## src/rtl/trap_ctrl.sv

```systemverilog
// Trap and mret sequencer for write-back: records mepc/mcause/mtval, updates
// mstatus over a single CSR port, then redirects fetch to mtvec or mepc.
module trap_ctrl #(
  parameter int XLEN = 32
) (
  input  logic            clk_i,
  input  logic            rst_i,
  input  logic            valid_i,
  input  logic [XLEN-1:0] pc_i,
  input  logic [XLEN-1:0] instruction_i,
  input  logic [XLEN-1:0] addr_i,
  input  logic            e_inst_addr_mis_i,
  input  logic            e_illegal_inst_i,
  input  logic            e_ebreak_i,
  input  logic            e_ecall_i,
  input  logic            e_ld_addr_mis_i,
  input  logic            e_st_addr_mis_i,
  input  logic            mret_i,
  output logic [11:0]     csr_addr_o,
  output logic            csr_we_o,
  output logic [XLEN-1:0] csr_wd_o,
  input  logic [XLEN-1:0] csr_rd_i,
  output logic            stall_o,
  output logic            flush_o,
  output logic            redirect_o,
  output logic [XLEN-1:0] redirect_pc_o,
  output logic            is_exc_taken_o
);

  localparam logic [11:0] CSR_MSTATUS = 12'h300;
  localparam logic [11:0] CSR_MTVEC   = 12'h305;
  localparam logic [11:0] CSR_MEPC    = 12'h341;
  localparam logic [11:0] CSR_MCAUSE  = 12'h342;
  localparam logic [11:0] CSR_MTVAL   = 12'h343;

  typedef enum logic [3:0] {
    IDLE, T_EPC, T_CAUSE, T_TVAL, T_RDST, T_WRST, T_VEC, R_RDST, R_WRST, R_EPC
  } state_e;

  state_e            state_q, state_d;
  logic [XLEN-1:2]   pc_q, pc_d;
  logic [3:0]        cause_q, cause_d;
  logic [XLEN-1:0]   tval_q, tval_d;
  logic [XLEN-1:0]   mst_q, mst_d;

  logic              exc_any, trap, ret;
  logic [3:0]        sel_cause;
  logic [XLEN-1:0]   sel_tval;

  function automatic logic [XLEN-1:0] trap_mstatus(input logic [XLEN-1:0] st);
    logic [XLEN-1:0] r;
    r        = st;
    r[7]     = st[3];
    r[3]     = 1'b0;
    r[12:11] = 2'b11;
    return r;
  endfunction

  function automatic logic [XLEN-1:0] ret_mstatus(input logic [XLEN-1:0] st);
    logic [XLEN-1:0] r;
    r        = st;
    r[3]     = st[7];
    r[7]     = 1'b1;
    r[12:11] = 2'b11;
    return r;
  endfunction

  // Accept is gated by reset so every output is quiet while reset is held.
  assign exc_any = e_inst_addr_mis_i | e_illegal_inst_i | e_ebreak_i |
                   e_ecall_i | e_ld_addr_mis_i | e_st_addr_mis_i;
  assign trap    = rst_i & valid_i & exc_any;
  assign ret     = rst_i & valid_i & mret_i & ~exc_any;

  always_comb begin
    sel_cause = 4'd0;
    sel_tval  = '0;
    if (e_inst_addr_mis_i) begin
      sel_cause = 4'd0;
      sel_tval  = addr_i;
    end else if (e_illegal_inst_i) begin
      sel_cause = 4'd2;
      sel_tval  = instruction_i;
    end else if (e_ebreak_i) begin
      sel_cause = 4'd3;
      sel_tval  = pc_i;
    end else if (e_ecall_i) begin
      sel_cause = 4'd11;
      sel_tval  = '0;
    end else if (e_ld_addr_mis_i) begin
      sel_cause = 4'd4;
      sel_tval  = addr_i;
    end else if (e_st_addr_mis_i) begin
      sel_cause = 4'd6;
      sel_tval  = addr_i;
    end
  end

  always_comb begin
    state_d        = state_q;
    pc_d           = pc_q;
    cause_d        = cause_q;
    tval_d         = tval_q;
    mst_d          = mst_q;
    csr_addr_o     = 12'h000;
    csr_we_o       = 1'b0;
    csr_wd_o       = '0;
    redirect_o     = 1'b0;
    redirect_pc_o  = '0;
    stall_o        = 1'b1;
    flush_o        = 1'b0;
    is_exc_taken_o = 1'b0;
    unique case (state_q)
      IDLE: begin
        stall_o        = trap | ret;
        flush_o        = trap | ret;
        is_exc_taken_o = trap;
        if (trap) begin
          pc_d    = pc_i[XLEN-1:2];
          cause_d = sel_cause;
          tval_d  = sel_tval;
          state_d = T_EPC;
        end else if (ret) begin
          state_d = R_RDST;
        end
      end
      T_EPC: begin
        csr_addr_o = CSR_MEPC;
        csr_we_o   = 1'b1;
        csr_wd_o   = {pc_q, 2'b00};
        state_d    = T_CAUSE;
      end
      T_CAUSE: begin
        csr_addr_o = CSR_MCAUSE;
        csr_we_o   = 1'b1;
        csr_wd_o   = {{(XLEN-4){1'b0}}, cause_q};
        state_d    = T_TVAL;
      end
      T_TVAL: begin
        csr_addr_o = CSR_MTVAL;
        csr_we_o   = 1'b1;
        csr_wd_o   = tval_q;
        state_d    = T_RDST;
      end
      T_RDST: begin
        csr_addr_o = CSR_MSTATUS;
        mst_d      = csr_rd_i;
        state_d    = T_WRST;
      end
      T_WRST: begin
        csr_addr_o = CSR_MSTATUS;
        csr_we_o   = 1'b1;
        csr_wd_o   = trap_mstatus(mst_q);
        state_d    = T_VEC;
      end
      T_VEC: begin
        // Vector mode bits are ignored: always direct to the base.
        csr_addr_o    = CSR_MTVEC;
        redirect_o    = 1'b1;
        redirect_pc_o = {csr_rd_i[XLEN-1:2], 2'b00};
        state_d       = IDLE;
      end
      R_RDST: begin
        csr_addr_o = CSR_MSTATUS;
        mst_d      = csr_rd_i;
        state_d    = R_WRST;
      end
      R_WRST: begin
        csr_addr_o = CSR_MSTATUS;
        csr_we_o   = 1'b1;
        csr_wd_o   = ret_mstatus(mst_q);
        state_d    = R_EPC;
      end
      R_EPC: begin
        csr_addr_o    = CSR_MEPC;
        redirect_o    = 1'b1;
        redirect_pc_o = {csr_rd_i[XLEN-1:2], 2'b00};
        state_d       = IDLE;
      end
      default: begin
        stall_o = 1'b0;
        state_d = IDLE;
      end
    endcase
  end

  always_ff @(posedge clk_i or negedge rst_i) begin
    if (!rst_i) begin
      state_q <= IDLE;
      pc_q    <= '0;
      cause_q <= '0;
      tval_q  <= '0;
      mst_q   <= '0;
    end else begin
      state_q <= state_d;
      pc_q    <= pc_d;
      cause_q <= cause_d;
      tval_q  <= tval_d;
      mst_q   <= mst_d;
    end
  end

endmodule

```

## config.mk

```make
export PLATFORM = asap7
export DESIGN_NAME = trap_ctrl
export DESIGN_NICKNAME = d
export VERILOG_FILES = /design/src/rtl/trap_ctrl.sv
export SDC_FILE = /design/constraint.sdc
export NUM_CORES = 1
export LEC_CHECK = 0
export BUFFER_PORTS_ARGS = -buffer_cell BUFx2_ASAP7_75t_R
export CAP_MARGIN = 0
export CORE_ASPECT_RATIO = 0.7
export CORE_MARGIN = 1
export CORE_UTILIZATION = 48
export CORNER = TC
export CTS_CLUSTER_DIAMETER = 15
export CTS_CLUSTER_SIZE = 14
export DETAILED_ROUTE_END_ITERATION = 12
export GPL_TIMING_DRIVEN = 0
export PLACE_DENSITY = 0.86
export SLEW_MARGIN = 15
export SYNTH_ARGS = -nofsm -noshare
export SYNTH_HDL_FRONTEND = slang
export SYNTH_SLANG_ARGS = --single-unit
```

## constraint.sdc

```tcl
# times in ps, capacitances in fF
create_clock -name clk_i -period 310 [get_ports clk_i]
set_clock_uncertainty 15 [all_clocks]
set_input_delay 46.5 -clock clk_i [delete_from_list [all_inputs] [get_ports clk_i]]
set_output_delay 46.5 -clock clk_i [all_outputs]
set_load 1 [all_outputs]
```

==> flow_metrics.py, run 1 <==
metrics = {
    "synthesis": {
        "synthCells": 679,
        "synth_cell_types": 30,
        "ys_top_cells_by_area": "DFFASRHQNx1, AOI221x1, AO21x1",
        "ys_seq_area_share_pct": 40.7,
        "synth_top_cell_area_share_pct": 40.7,
        "synth_top_flop_cell": "DFFASRHQNx1",
        "syn_area_per_cell_um2": 0.137,
        "yosysMostFrequentCell": "INVx1",
        "yosys-top-cells-count": "INVx1, DFFASRHQNx1, AO21x1, AND2x2, BUFx2",
        "ys_warn_count": 1,
        "ys_async_sr_fraction_pct": 100,
        "ys_ff_latch": 100,
        "yosysTopAreaCell": "DFFASRHQNx1",
        "synth_area_um2": 93.1,
    },
    "cells_and_area": {
        "finalNetCount": 1357,
        "drive_gt1_share_pct": 51.3,
        "stdcell_count": 1308,
        "diodes": 0,
        "design_area_um2": 142,
        "area_growth_pct": 52.1,
    },
    "die": {
        "rows": 42,
        "ios": 219,
        "dieWidth_um": 18.6,
        "die_h_um": 13.6,
        "core_area_um2": 188,
        "initial_core_util_pct": 49.5,
        "dieArea_um2": 254,
    },
    "place": {
        "io_buffers": 208,
        "place_area_um2": 116,
        "dp_hpwl_um": 2040,
        "gp_congestion": 0.592,
        "placed_cells": 1079,
    },
    "drt": {
        "routedWlPerCell_um": 2.37,
        "ant_nets": 0,
        "viasPerCell": 7.26,
        "drtIter0Drc": 206,
        "drt-pass1-iter-count": 4,
        "vias": 9500,
        "drc": 0,
        "drt-total-wl_um": 3100,
    },
    "timing": {
        "slew_headroom_pct": 77.2,
        "grt_setup_unrepaired": "yes",
        "finalSetupViolations": 126,
        "period_share_pct": 126,
        "max_freq_mhz": 2560,
        "fin_ws_ps": -81.3,
        "tns_ps": -5741,
        "slew_violations": 0,
        "min_period_ps": 391,
        "hold_viol_final": 0,
        "tightest_slew_ps": 73.1,
        "whs_ps": 1.05,
    },
    "power_and_ir_drop": {
        "switching_share_pct": 37.4,
        "p_leak_uw": 0.127,
        "p_int_uw": 1440,
        "peakVddDrop_mv": 9.96,
        "p_clk_share_pct": 9.4,
        "p_comb_share_pct": 58.5,
        "seqPwrFrac_pct": 32.2,
        "power_density_nw_per_um2": 16200,
        "netSwitchingPower_uw": 859,
    },
    "worst_hold_path": {
        "whs_path_depth": 4,
        "min_path_type": "in -> reg",
    },
    "status": {
        "violations": "setup timing",
        "status": "finished with violations",
    },
    "cts": {
        "root_buffer": "BUFx4",
        "cts_tree": "done",
        "clock_sinks": 100,
        "clockBufferDepth": 2,
        "path_clk_slew_ps": 31,
        "cts_htree_levels": 3,
        "cts_inserted_buffers": 9,
        "clk_latency_ps": 68,
    },
    "run": {
        "drv_cap": 0,
    },
    "worst_setup_path": {
        "crit_path_end_kind": "output port",
        "critical_path_class": "reg -> out",
        "critPathMaxFanout": 6,
        "cp-start-kind": "register",
        "cp.required_ps": 249,
        "crit_slowest_cell": "DFFASRHQNx1",
        "cp_top_family": "flip-flops",
        "path_buf_inv": 2,
        "crit_chain": "BUFx6f, NOR2x1, AND3x4, AO222x2, AO21x1, BUFx3",
        "reg2reg_depth": 10,
        "slowest_delay_ps": 75,
        "critPathArrivalTime_ps": 330,
        "cp.depth": 6,
    },
    "grt": {
        "grt_overflow": 0,
        "grt_pass1_vias": 8621,
        "track_usage_pct": 13.9,
        "grt_first_pass_wirelength_um": 4430,
        "grt_max_degree": 45,
    },
}
==> path summary, 6_finish.rpt <==
| kind | endpoint | slack (ps) | start |
|---|---|---|---|
| min in group asynchronous | tval_q[4]$_DFFE_PN0P_ | 6 | rst_i |
| max | csr_wd_o[2] | -81 | state_q[0]$_DFFE_PN0P_ |
| min | tval_q[5]$_DFFE_PN0P_ | 1 | addr_i[5] |
| max in group asynchronous | mst_q[20]$_DFFE_PN0P_ | 236 | rst_i |
| min reg2reg | tval_q[27]$_DFFE_PN0P_ | 41 | tval_q[27]$_DFFE_PN0P_ |
| max reg2reg | pc_q[18]$_DFFE_PN0P_ | -20 | state_q[2]$_DFFE_PN0P_ |
==> metal layers <==
layer | track usage [%] | wire length [µm] | up-vias
M1 | - | - | 3334
M2 | 33.0 | 969 | 4883
M3 | 25.9 | 1390 | 1100
M4 | 5.15 | 567 | 183
M5 | 4.63 | 174 | 0
M6 | 0 | 0 | 0
M7 | 0 | 0 | -
==> sequential cells by signal, indices dropped and copies added (netlist names) <==
| name | flops |
|---|---|
| tval_q | 32 |
| mst_q | 30 |
| pc_q | 30 |
| cause_q | 4 |
| state_q | 4 |
==> cell type report <==
| cell class | count | area (µm²) |
|---|---|---|
| Clock inverter | 6 | 0.787 |
| Clock buffer | 10 | 1.09 |
| Multi-Input combinational cell | 403 | 46.6 |
| Tap cell | 84 | 2.45 |
| Inverter | 103 | 4.65 |
| Tie cell | 108 | 4.72 |
| Timing Repair Buffer | 425 | 35.6 |
| Fill cell | 736 | 46.4 |
| Sequential cell | 100 | 37.9 |
| Buffer | 69 | 7.81 |
==> cells by family (layout without fill, tap and decap cells) <==
logic type      count (synthesis)  in the layout  share of synthesized area [%]
simple gates                  222            222                           21.7
fa+ha+maj                       1              1                          0.141
other cells                     2            108                         0.0940
compound gates                180            180                           26.2
buf+inv                       174            613                           11.2
flops                         100            100                           40.7
==> cell usage in the layout (no fill, tap or decap), types with 35 or more instances in the layout <==
| cell | Yosys | final |
|---|---|---|
| AND2x2 | 67 | 40 |
| AND3x1 | 40 | 38 |
| AND4x1 | 37 | 36 |
| AO21x1 | 74 | 73 |
| BUFx2 | 59 | 378 |
| BUFx3 | 4 | 53 |
| BUFx6f | 4 | 45 |
| DFFASRHQNx1 | 100 | 100 |
| INVx1 | 102 | 99 |
| NOR2x1 | 36 | 35 |
| TIEHIx1 | 1 | 100 |
==> worst register-to-register path, stage delays in order, from the launching register on <==
cell	delay (ps)
DFFASRHQNx1	76
BUFx3	30
AND4x1	19
BUFx6f	20
BUFx6f	19
NAND3x2	20
BUFx3	23
BUFx6f	19
BUFx12f	23
BUFx6f	24
AO21x1	25
==> what timing repair did <==
item,CTS,global route
setup buffers,22,9
endpoints found under the setup margin,73,135
hold buffers,170,10
gates resized for setup,126,83
pin swaps,7,17
cloned,1,8
endpoints found under the hold margin,105,10
==> power by group through the flow <==
stage | Combinational [µW] | Clock, µW | Sequential, µW
2_1_floorplan | 741 | 0 | 729
3_3_place_gp | 1010 | 0 | 742
3_5_place_dp | 1020 | 0 | 745
4_1_cts | 1240 | 214 | 733
5_1_grt | 1390 | 226 | 746
6_report | 1340 | 215 | 738
==> through the flow <==
| stage | total power, µW | utilization [%] | setup WS (ps) |
|---|---|---|---|
| detailed placement | 1770 | 61.8 | -46.3 |
| CTS | 2190 | 72.2 | -65.9 |
| global route | 2360 | 75.3 | -87.0 |
| floorplan | 1470 | - | 3.04 |
| global placement | 1750 | 61.3 | -169 |
| finish | 2300 | 75.3 | -81.3 |
(Power assumes the default switching activity.)
==> run 2, diff against run 1 <==
- CORE_UTILIZATION: 48 -> 43
- PLACE_DENSITY: 0.86 -> 0.79
==> run 2 against run 1 <==
The flow still finishes with violations (setup timing); clock power grew 4%; first-iteration DRC count grew 47%; register-to-register slack gained 24 ps; worst hold slack gained 2.2 ps; power shrank 5.1%.
==> flow_metrics.py, run 2 (synthesized netlist as in run 1, its figures left out) <==
metrics = {
    "timing": {
        "tightest_slew_ps": 84.0,
        "slew_headroom_pct": 73.7,
        "min_period_ps": 386,
        "grt_setup_unrepaired": "yes",
        "slew_violations": 0,
        "fin_ws_ps": -75.7,
        "finalSetupViolations": 72,
        "max_freq_mhz": 2590,
        "hold_viol_final": 0,
        "period_share_pct": 124,
    },
    "cells_and_area": {
        "area_growth_pct": 46.8,
        "layout_common_cells": "BUFx2, DFFASRHQNx1, TIEHIx1",
        "fill_cells": 1066,
        "drive_gt1_share_pct": 50.8,
        "reg.largest.list": "tval_q (32), mst_q (30), pc_q (30)",
        "fin_util_pct": 64.1,
        "multi_input_area_um2": 45.3,
        "diodes": 0,
        "finalNetCount": 1347,
        "final-seq-area_um2": 37.9,
        "layout.cells.most_common": "BUFx2",
        "stdcell_count": 1304,
        "regMostFlops": "tval_q",
        "largest_reg_flops": 32,
    },
    "drt": {
        "drt-total-wl_um": 3030,
        "routedWlPerCell_um": 2.33,
        "vias": 9351,
        "drt-pass1-iter-count": 4,
        "drc": 0,
        "drtIter0Drc": 303,
        "ant_nets": 0,
        "viasPerCell": 7.17,
    },
    "power_and_ir_drop": {
        "peakVddDrop_mv": 4.74,
        "p_leak_uw": 0.114,
        "power_density_nw_per_um2": 15900,
    },
    "cts": {
        "cts_tree": "done",
        "cts_inserted_buffers": 9,
        "path_clk_slew_ps": 31,
        "clock_sinks": 100,
        "clockBufferDepth": 2,
        "cts_htree_levels": 3,
        "clk_latency_ps": 67,
        "root_buffer": "BUFx4",
    },
    "worst_setup_path": {
        "cpMostUsedCell": "BUFx6f",
        "crit_chain": "BUFx6f, INVx2, AND3x1, OA21x2, BUFx6f, AO222x2, BUFx2",
        "slowest_delay_ps": 72,
        "cp-start-kind": "register",
        "critPathMaxFanout": 10,
        "cp.required_ps": 249,
        "crit_path_end_kind": "output port",
        "critical_path_class": "reg -> out",
        "r2r_setup_slack_ps": 4,
        "crit_slowest_cell": "DFFASRHQNx1",
        "critPathArrivalTime_ps": 324,
    },
    "place": {
        "dp_hpwl_um": 2130,
        "placed_cells": 1085,
        "io_buffers": 208,
        "gp_congestion": 0.581,
    },
    "grt": {
        "track_usage_pct": 12.5,
        "grt_overflow": 0,
        "grt_pass1_vias": 8554,
        "grt_first_pass_wirelength_um": 4450,
        "grt_max_degree": 44,
    },
    "status": {
        "violations": "setup timing",
        "status": "finished with violations",
    },
    "die": {
        "dieArea_um2": 280,
        "ios": 219,
        "rows": 45,
        "core_area_um2": 213,
        "initial_core_util_pct": 43.6,
        "die_h_um": 14.3,
        "dieWidth_um": 19.6,
    },
    "worst_hold_path": {
        "min_path_type": "in -> reg",
    },
    "run": {
        "drv_cap": 0,
    },
}
==> run 2: changes by cell type in the layout (fill, tap and decap cells not counted), sizes merged <==
cell,delta
INV,-1
CKINVDC,-1
BUF,-8
==> run 2: repair_timing <==
item                                    CTS  global route
setup buffers                            13             5
endpoints found under the setup margin   73           155
hold endpoints to repair                111            16
hold buffers                            169            16
gates cloned                              0             2
pin swaps                                 4             9
resized for setup                        62            42
==> run 2: final cells by class <==
type / count / share of cell area [%]
multi-input combinational: 403 / 33.2
sequential: 100 / 27.7
timing repair buffer: 413 / 23.7
buffer: 71 / 5.39
tie: 108 / 3.46
inverter: 103 / 3.38
tap: 90 / 1.92
clock buffer: 12 / 1.00
clock inverter: 4 / 0.277
==> run 2: worst max-delay path, delay by kind of cell (launching register included) <==
| kind | cells | cell delay, ps |
|---|---|---|
| buffers and inverters | 4 | 87 |
| AO/OA/AOI/OAI | 2 | 75 |
| flip-flops | 1 | 72 |
| AND/OR/NAND/NOR | 1 | 19 |
==> run 2: power breakdown <==
group,leakage [µW],switching (µW),total (µW),internal [µW]
Sequential,0.0174,114,735,621
Combinational,0.0943,573,1220,647
Clock,0.00215,136,223,87.3
==> run 2: routing by layer <==
| metal | vias to the layer above | routed length (µm) | GRT usage (%) |
|---|---|---|---|
| M5 | 2 | 162 | 4.17 |
| M2 | 4880 | 1030 | 29.0 |
| M4 | 187 | 486 | 5.59 |
| M3 | 968 | 1360 | 23.1 |
| M6 | 0 | 0 | 0 |
| M1 | 3314 | - | - |
| M7 | - | 0 | 0 |
==> run 2: worst paths after layout <==
path	endpoint	cells after the start	from
setup / recovery	csr_wd_o[26]	7	state_q[0]$_DFFE_PN0P_
hold / removal	tval_q[18]$_DFFE_PN0P_	4	addr_i[18]
setup reg to reg	pc_q[11]$_DFFE_PN0P_	9	state_q[2]$_DFFE_PN0P_
hold reg to reg	tval_q[28]$_DFFE_PN0P_	1	tval_q[28]$_DFFE_PN0P_
max in group asynchronous	tval_q[28]$_DFFE_PN0P_	5	rst_i
min in group asynchronous	tval_q[13]$_DFFE_PN0P_	4	rst_i
==> run 2: stage by stage <==
step                worst slack (ps)  instance area (µm²)  setup TNS, ps  hold slack [ps]  power, µW
global placement                -160                  115         -12970             41.9       1760
finish                         -75.7                  137          -4750             3.25       2180
global route                   -87.8                  137          -5570            0.242       2250
detailed placement             -53.2                  116          -2243             42.1       1780
floorplan                       3.04                 97.7              0             10.3       1470
CTS                            -73.6                  133          -4966            0.170       2120
==> run 3, diff against run 2 <==
- CORE_MARGIN: 1 -> 2.5
==> run 3 against run 2 <==
The run still ends with setup timing unresolved; largest power group unchanged; flip-flop and latch count stayed put; die area is 39% higher; clock power is 6% lower; utilization is 4.1 points higher; first-iteration DRC count is 20% lower; critical path type unchanged; clock-buffer cell count is 2 lower; sequential share of layout area is 0.99 points lower; worst setup slack worse by 0.69 ps; global-route usage is 2.7 points lower; power is 4.6% higher; critical endpoint is now redirect_pc_o[29].
==> flow_metrics.py, run 3 (synthesized netlist as in run 1, its figures left out) <==
metrics = {
    "grt": {
        "grt_pass1_vias": 8514,
        "grt_max_degree": 51,
        "grt_overflow": 0,
        "track_usage_pct": 9.81,
        "grt_first_pass_wirelength_um": 4810,
    },
    "timing": {
        "fin_ws_ps": -76.3,
        "tns_ps": -5051,
        "period_share_pct": 125,
        "hold_viol_final": 0,
        "slew_headroom_pct": 77.3,
        "whs_ps": 1.78,
        "grt_setup_unrepaired": "yes",
        "slew_violations": 0,
        "finalSetupViolations": 99,
        "min_period_ps": 386,
        "max_freq_mhz": 2590,
        "tightest_slew_ps": 72.7,
    },
    "worst_setup_path": {
        "cp.required_ps": 249,
        "critical_path_class": "reg -> out",
        "crit_slowest_cell": "DFFASRHQNx1",
        "cpMostUsedCell": "BUFx6f",
        "crit_path_end_kind": "output port",
        "critPathArrivalTime_ps": 325,
        "cp_top_family": "buffers and inverters",
        "cp-start-kind": "register",
        "slowest_delay_ps": 72,
        "crit_chain": "BUFx6f, INVx4, AND4x1, AO21x2, BUFx6f, AND2x4, BUFx6f",
        "path_buf_inv": 4,
        "critPathMaxFanout": 7,
    },
    "cells_and_area": {
        "diodes": 0,
        "reg.largest.list": "tval_q (32), mst_q (30), pc_q (30)",
        "regMostFlops": "tval_q",
        "stdcell_count": 1316,
        "area_growth_pct": 52.2,
        "drive_gt1_share_pct": 51.4,
        "layout.cells.most_common": "BUFx2",
        "finalNetCount": 1362,
        "largest_reg_flops": 32,
        "layout_common_cells": "BUFx2, DFFASRHQNx1, TIEHIx1",
    },
    "die": {
        "rows": 44,
        "die_h_um": 17.3,
        "dieWidth_um": 22.6,
        "dieArea_um2": 391,
        "core_area_um2": 208,
        "ios": 219,
        "initial_core_util_pct": 44.8,
    },
    "cts": {
        "root_buffer": "BUFx4",
        "cts_htree_levels": 3,
        "clockBufferDepth": 2,
        "clock_sinks": 100,
        "clk_latency_ps": 70,
        "cts_tree": "done",
        "cts_inserted_buffers": 9,
        "path_clk_slew_ps": 32,
    },
    "power_and_ir_drop": {
        "power_uw": 2280,
        "peakVddDrop_mv": 4.80,
        "power_density_nw_per_um2": 16100,
        "p_leak_uw": 0.127,
    },
    "place": {
        "dp_slack_ps": -52.4,
        "dp_hpwl_um": 2430,
        "placed_cells": 1083,
        "io_buffers": 208,
        "gp_congestion": 0.572,
    },
    "status": {
        "status": "finished with violations",
        "violations": "setup timing",
    },
    "worst_hold_path": {
        "min_path_type": "in -> reg",
    },
    "drt": {
        "drt-total-wl_um": 3470,
        "vias": 9527,
        "drtIter0Drc": 242,
        "viasPerCell": 7.24,
        "drc": 0,
        "drt-pass1-iter-count": 5,
        "routedWlPerCell_um": 2.63,
        "ant_nets": 0,
    },
    "run": {
        "drv_cap": 0,
    },
}
## run 3: changes by cell type in the layout (fill, tap and decap cells not counted), sizes merged
cell  delta
INV      +1
BUF     +13
## run 3: power by group
part	internal [µW]	leakage [µW]	switching, µW
Combinational	730	0.108	603
Sequential	621	0.0174	114
Clock	72.1	0.00185	137
## run 3: path summary, 6_finish.rpt
kind / start / endpoint / slack, ps / cells past startpoint
min: mret_i / state_q[1]$_DFFE_PN0P_ / 2 / 4
max: state_q[1]$_DFFE_PN0P_ / redirect_pc_o[29] / -76 / 7
max reg2reg: state_q[1]$_DFFE_PN0P_ / pc_q[20]$_DFFE_PN0P_ / -20 / 11
max in group asynchronous: rst_i / tval_q[6]$_DFFE_PN0P_ / 234 / 3
min in group asynchronous: rst_i / tval_q[3]$_DFFE_PN0P_ / 6 / 3
min reg2reg: tval_q[8]$_DFFE_PN0P_ / tval_q[8]$_DFFE_PN0P_ / 41 / 1
## run 3: final cells by class
class | count | area, µm²
plain buffers | 70 | 7.86
multi-input cells | 403 | 46.7
fillers | 1022 | 66.2
clock buffers | 10 | 1.09
repair buffers | 429 | 35.7
clock inverters | 5 | 0.452
tie cells | 108 | 4.72
flip-flops and latches | 100 | 37.9
inverters | 103 | 4.65
well taps | 88 | 2.57
## run 3: per-stage QoR
| stage | cell area (µm²) | util (%) |
|---|---|---|
| after global routing | 142 | 68.2 |
| after CTS | 135 | 64.9 |
| final | 142 | 68.2 |
| after detailed placement | 116 | 55.9 |
| after floorplan | 97.7 | - |
| after global placement | 115 | 55.5 |
## run 3: worst min-delay path: stages
cell	delay, ps
BUFx2	17
NAND2x1	12
NOR2x1	10
AO21x1	20
## run 3: per-layer routing
metal / up-vias / global-route usage, % / wire length (µm)
M1: 3343 / - / -
M2: 5018 / 20.9 / 1110
M3: 995 / 17.5 / 1520
M4: 169 / 5.58 / 606
M5: 2 / 4.40 / 227
M6: 0 / 0 / 0
M7: - / 0 / 0
## run 3: what timing repair did
action / 4_1_cts / 5_1_grt
hold buffers: 179 / 10
setup endpoints to repair: 73 / 134
hold endpoints to repair: 108 / 10
setup buffers: 17 / 7
pin swaps: 7 / 17
gates resized for setup: 104 / 122
gates cloned: 2 / 6
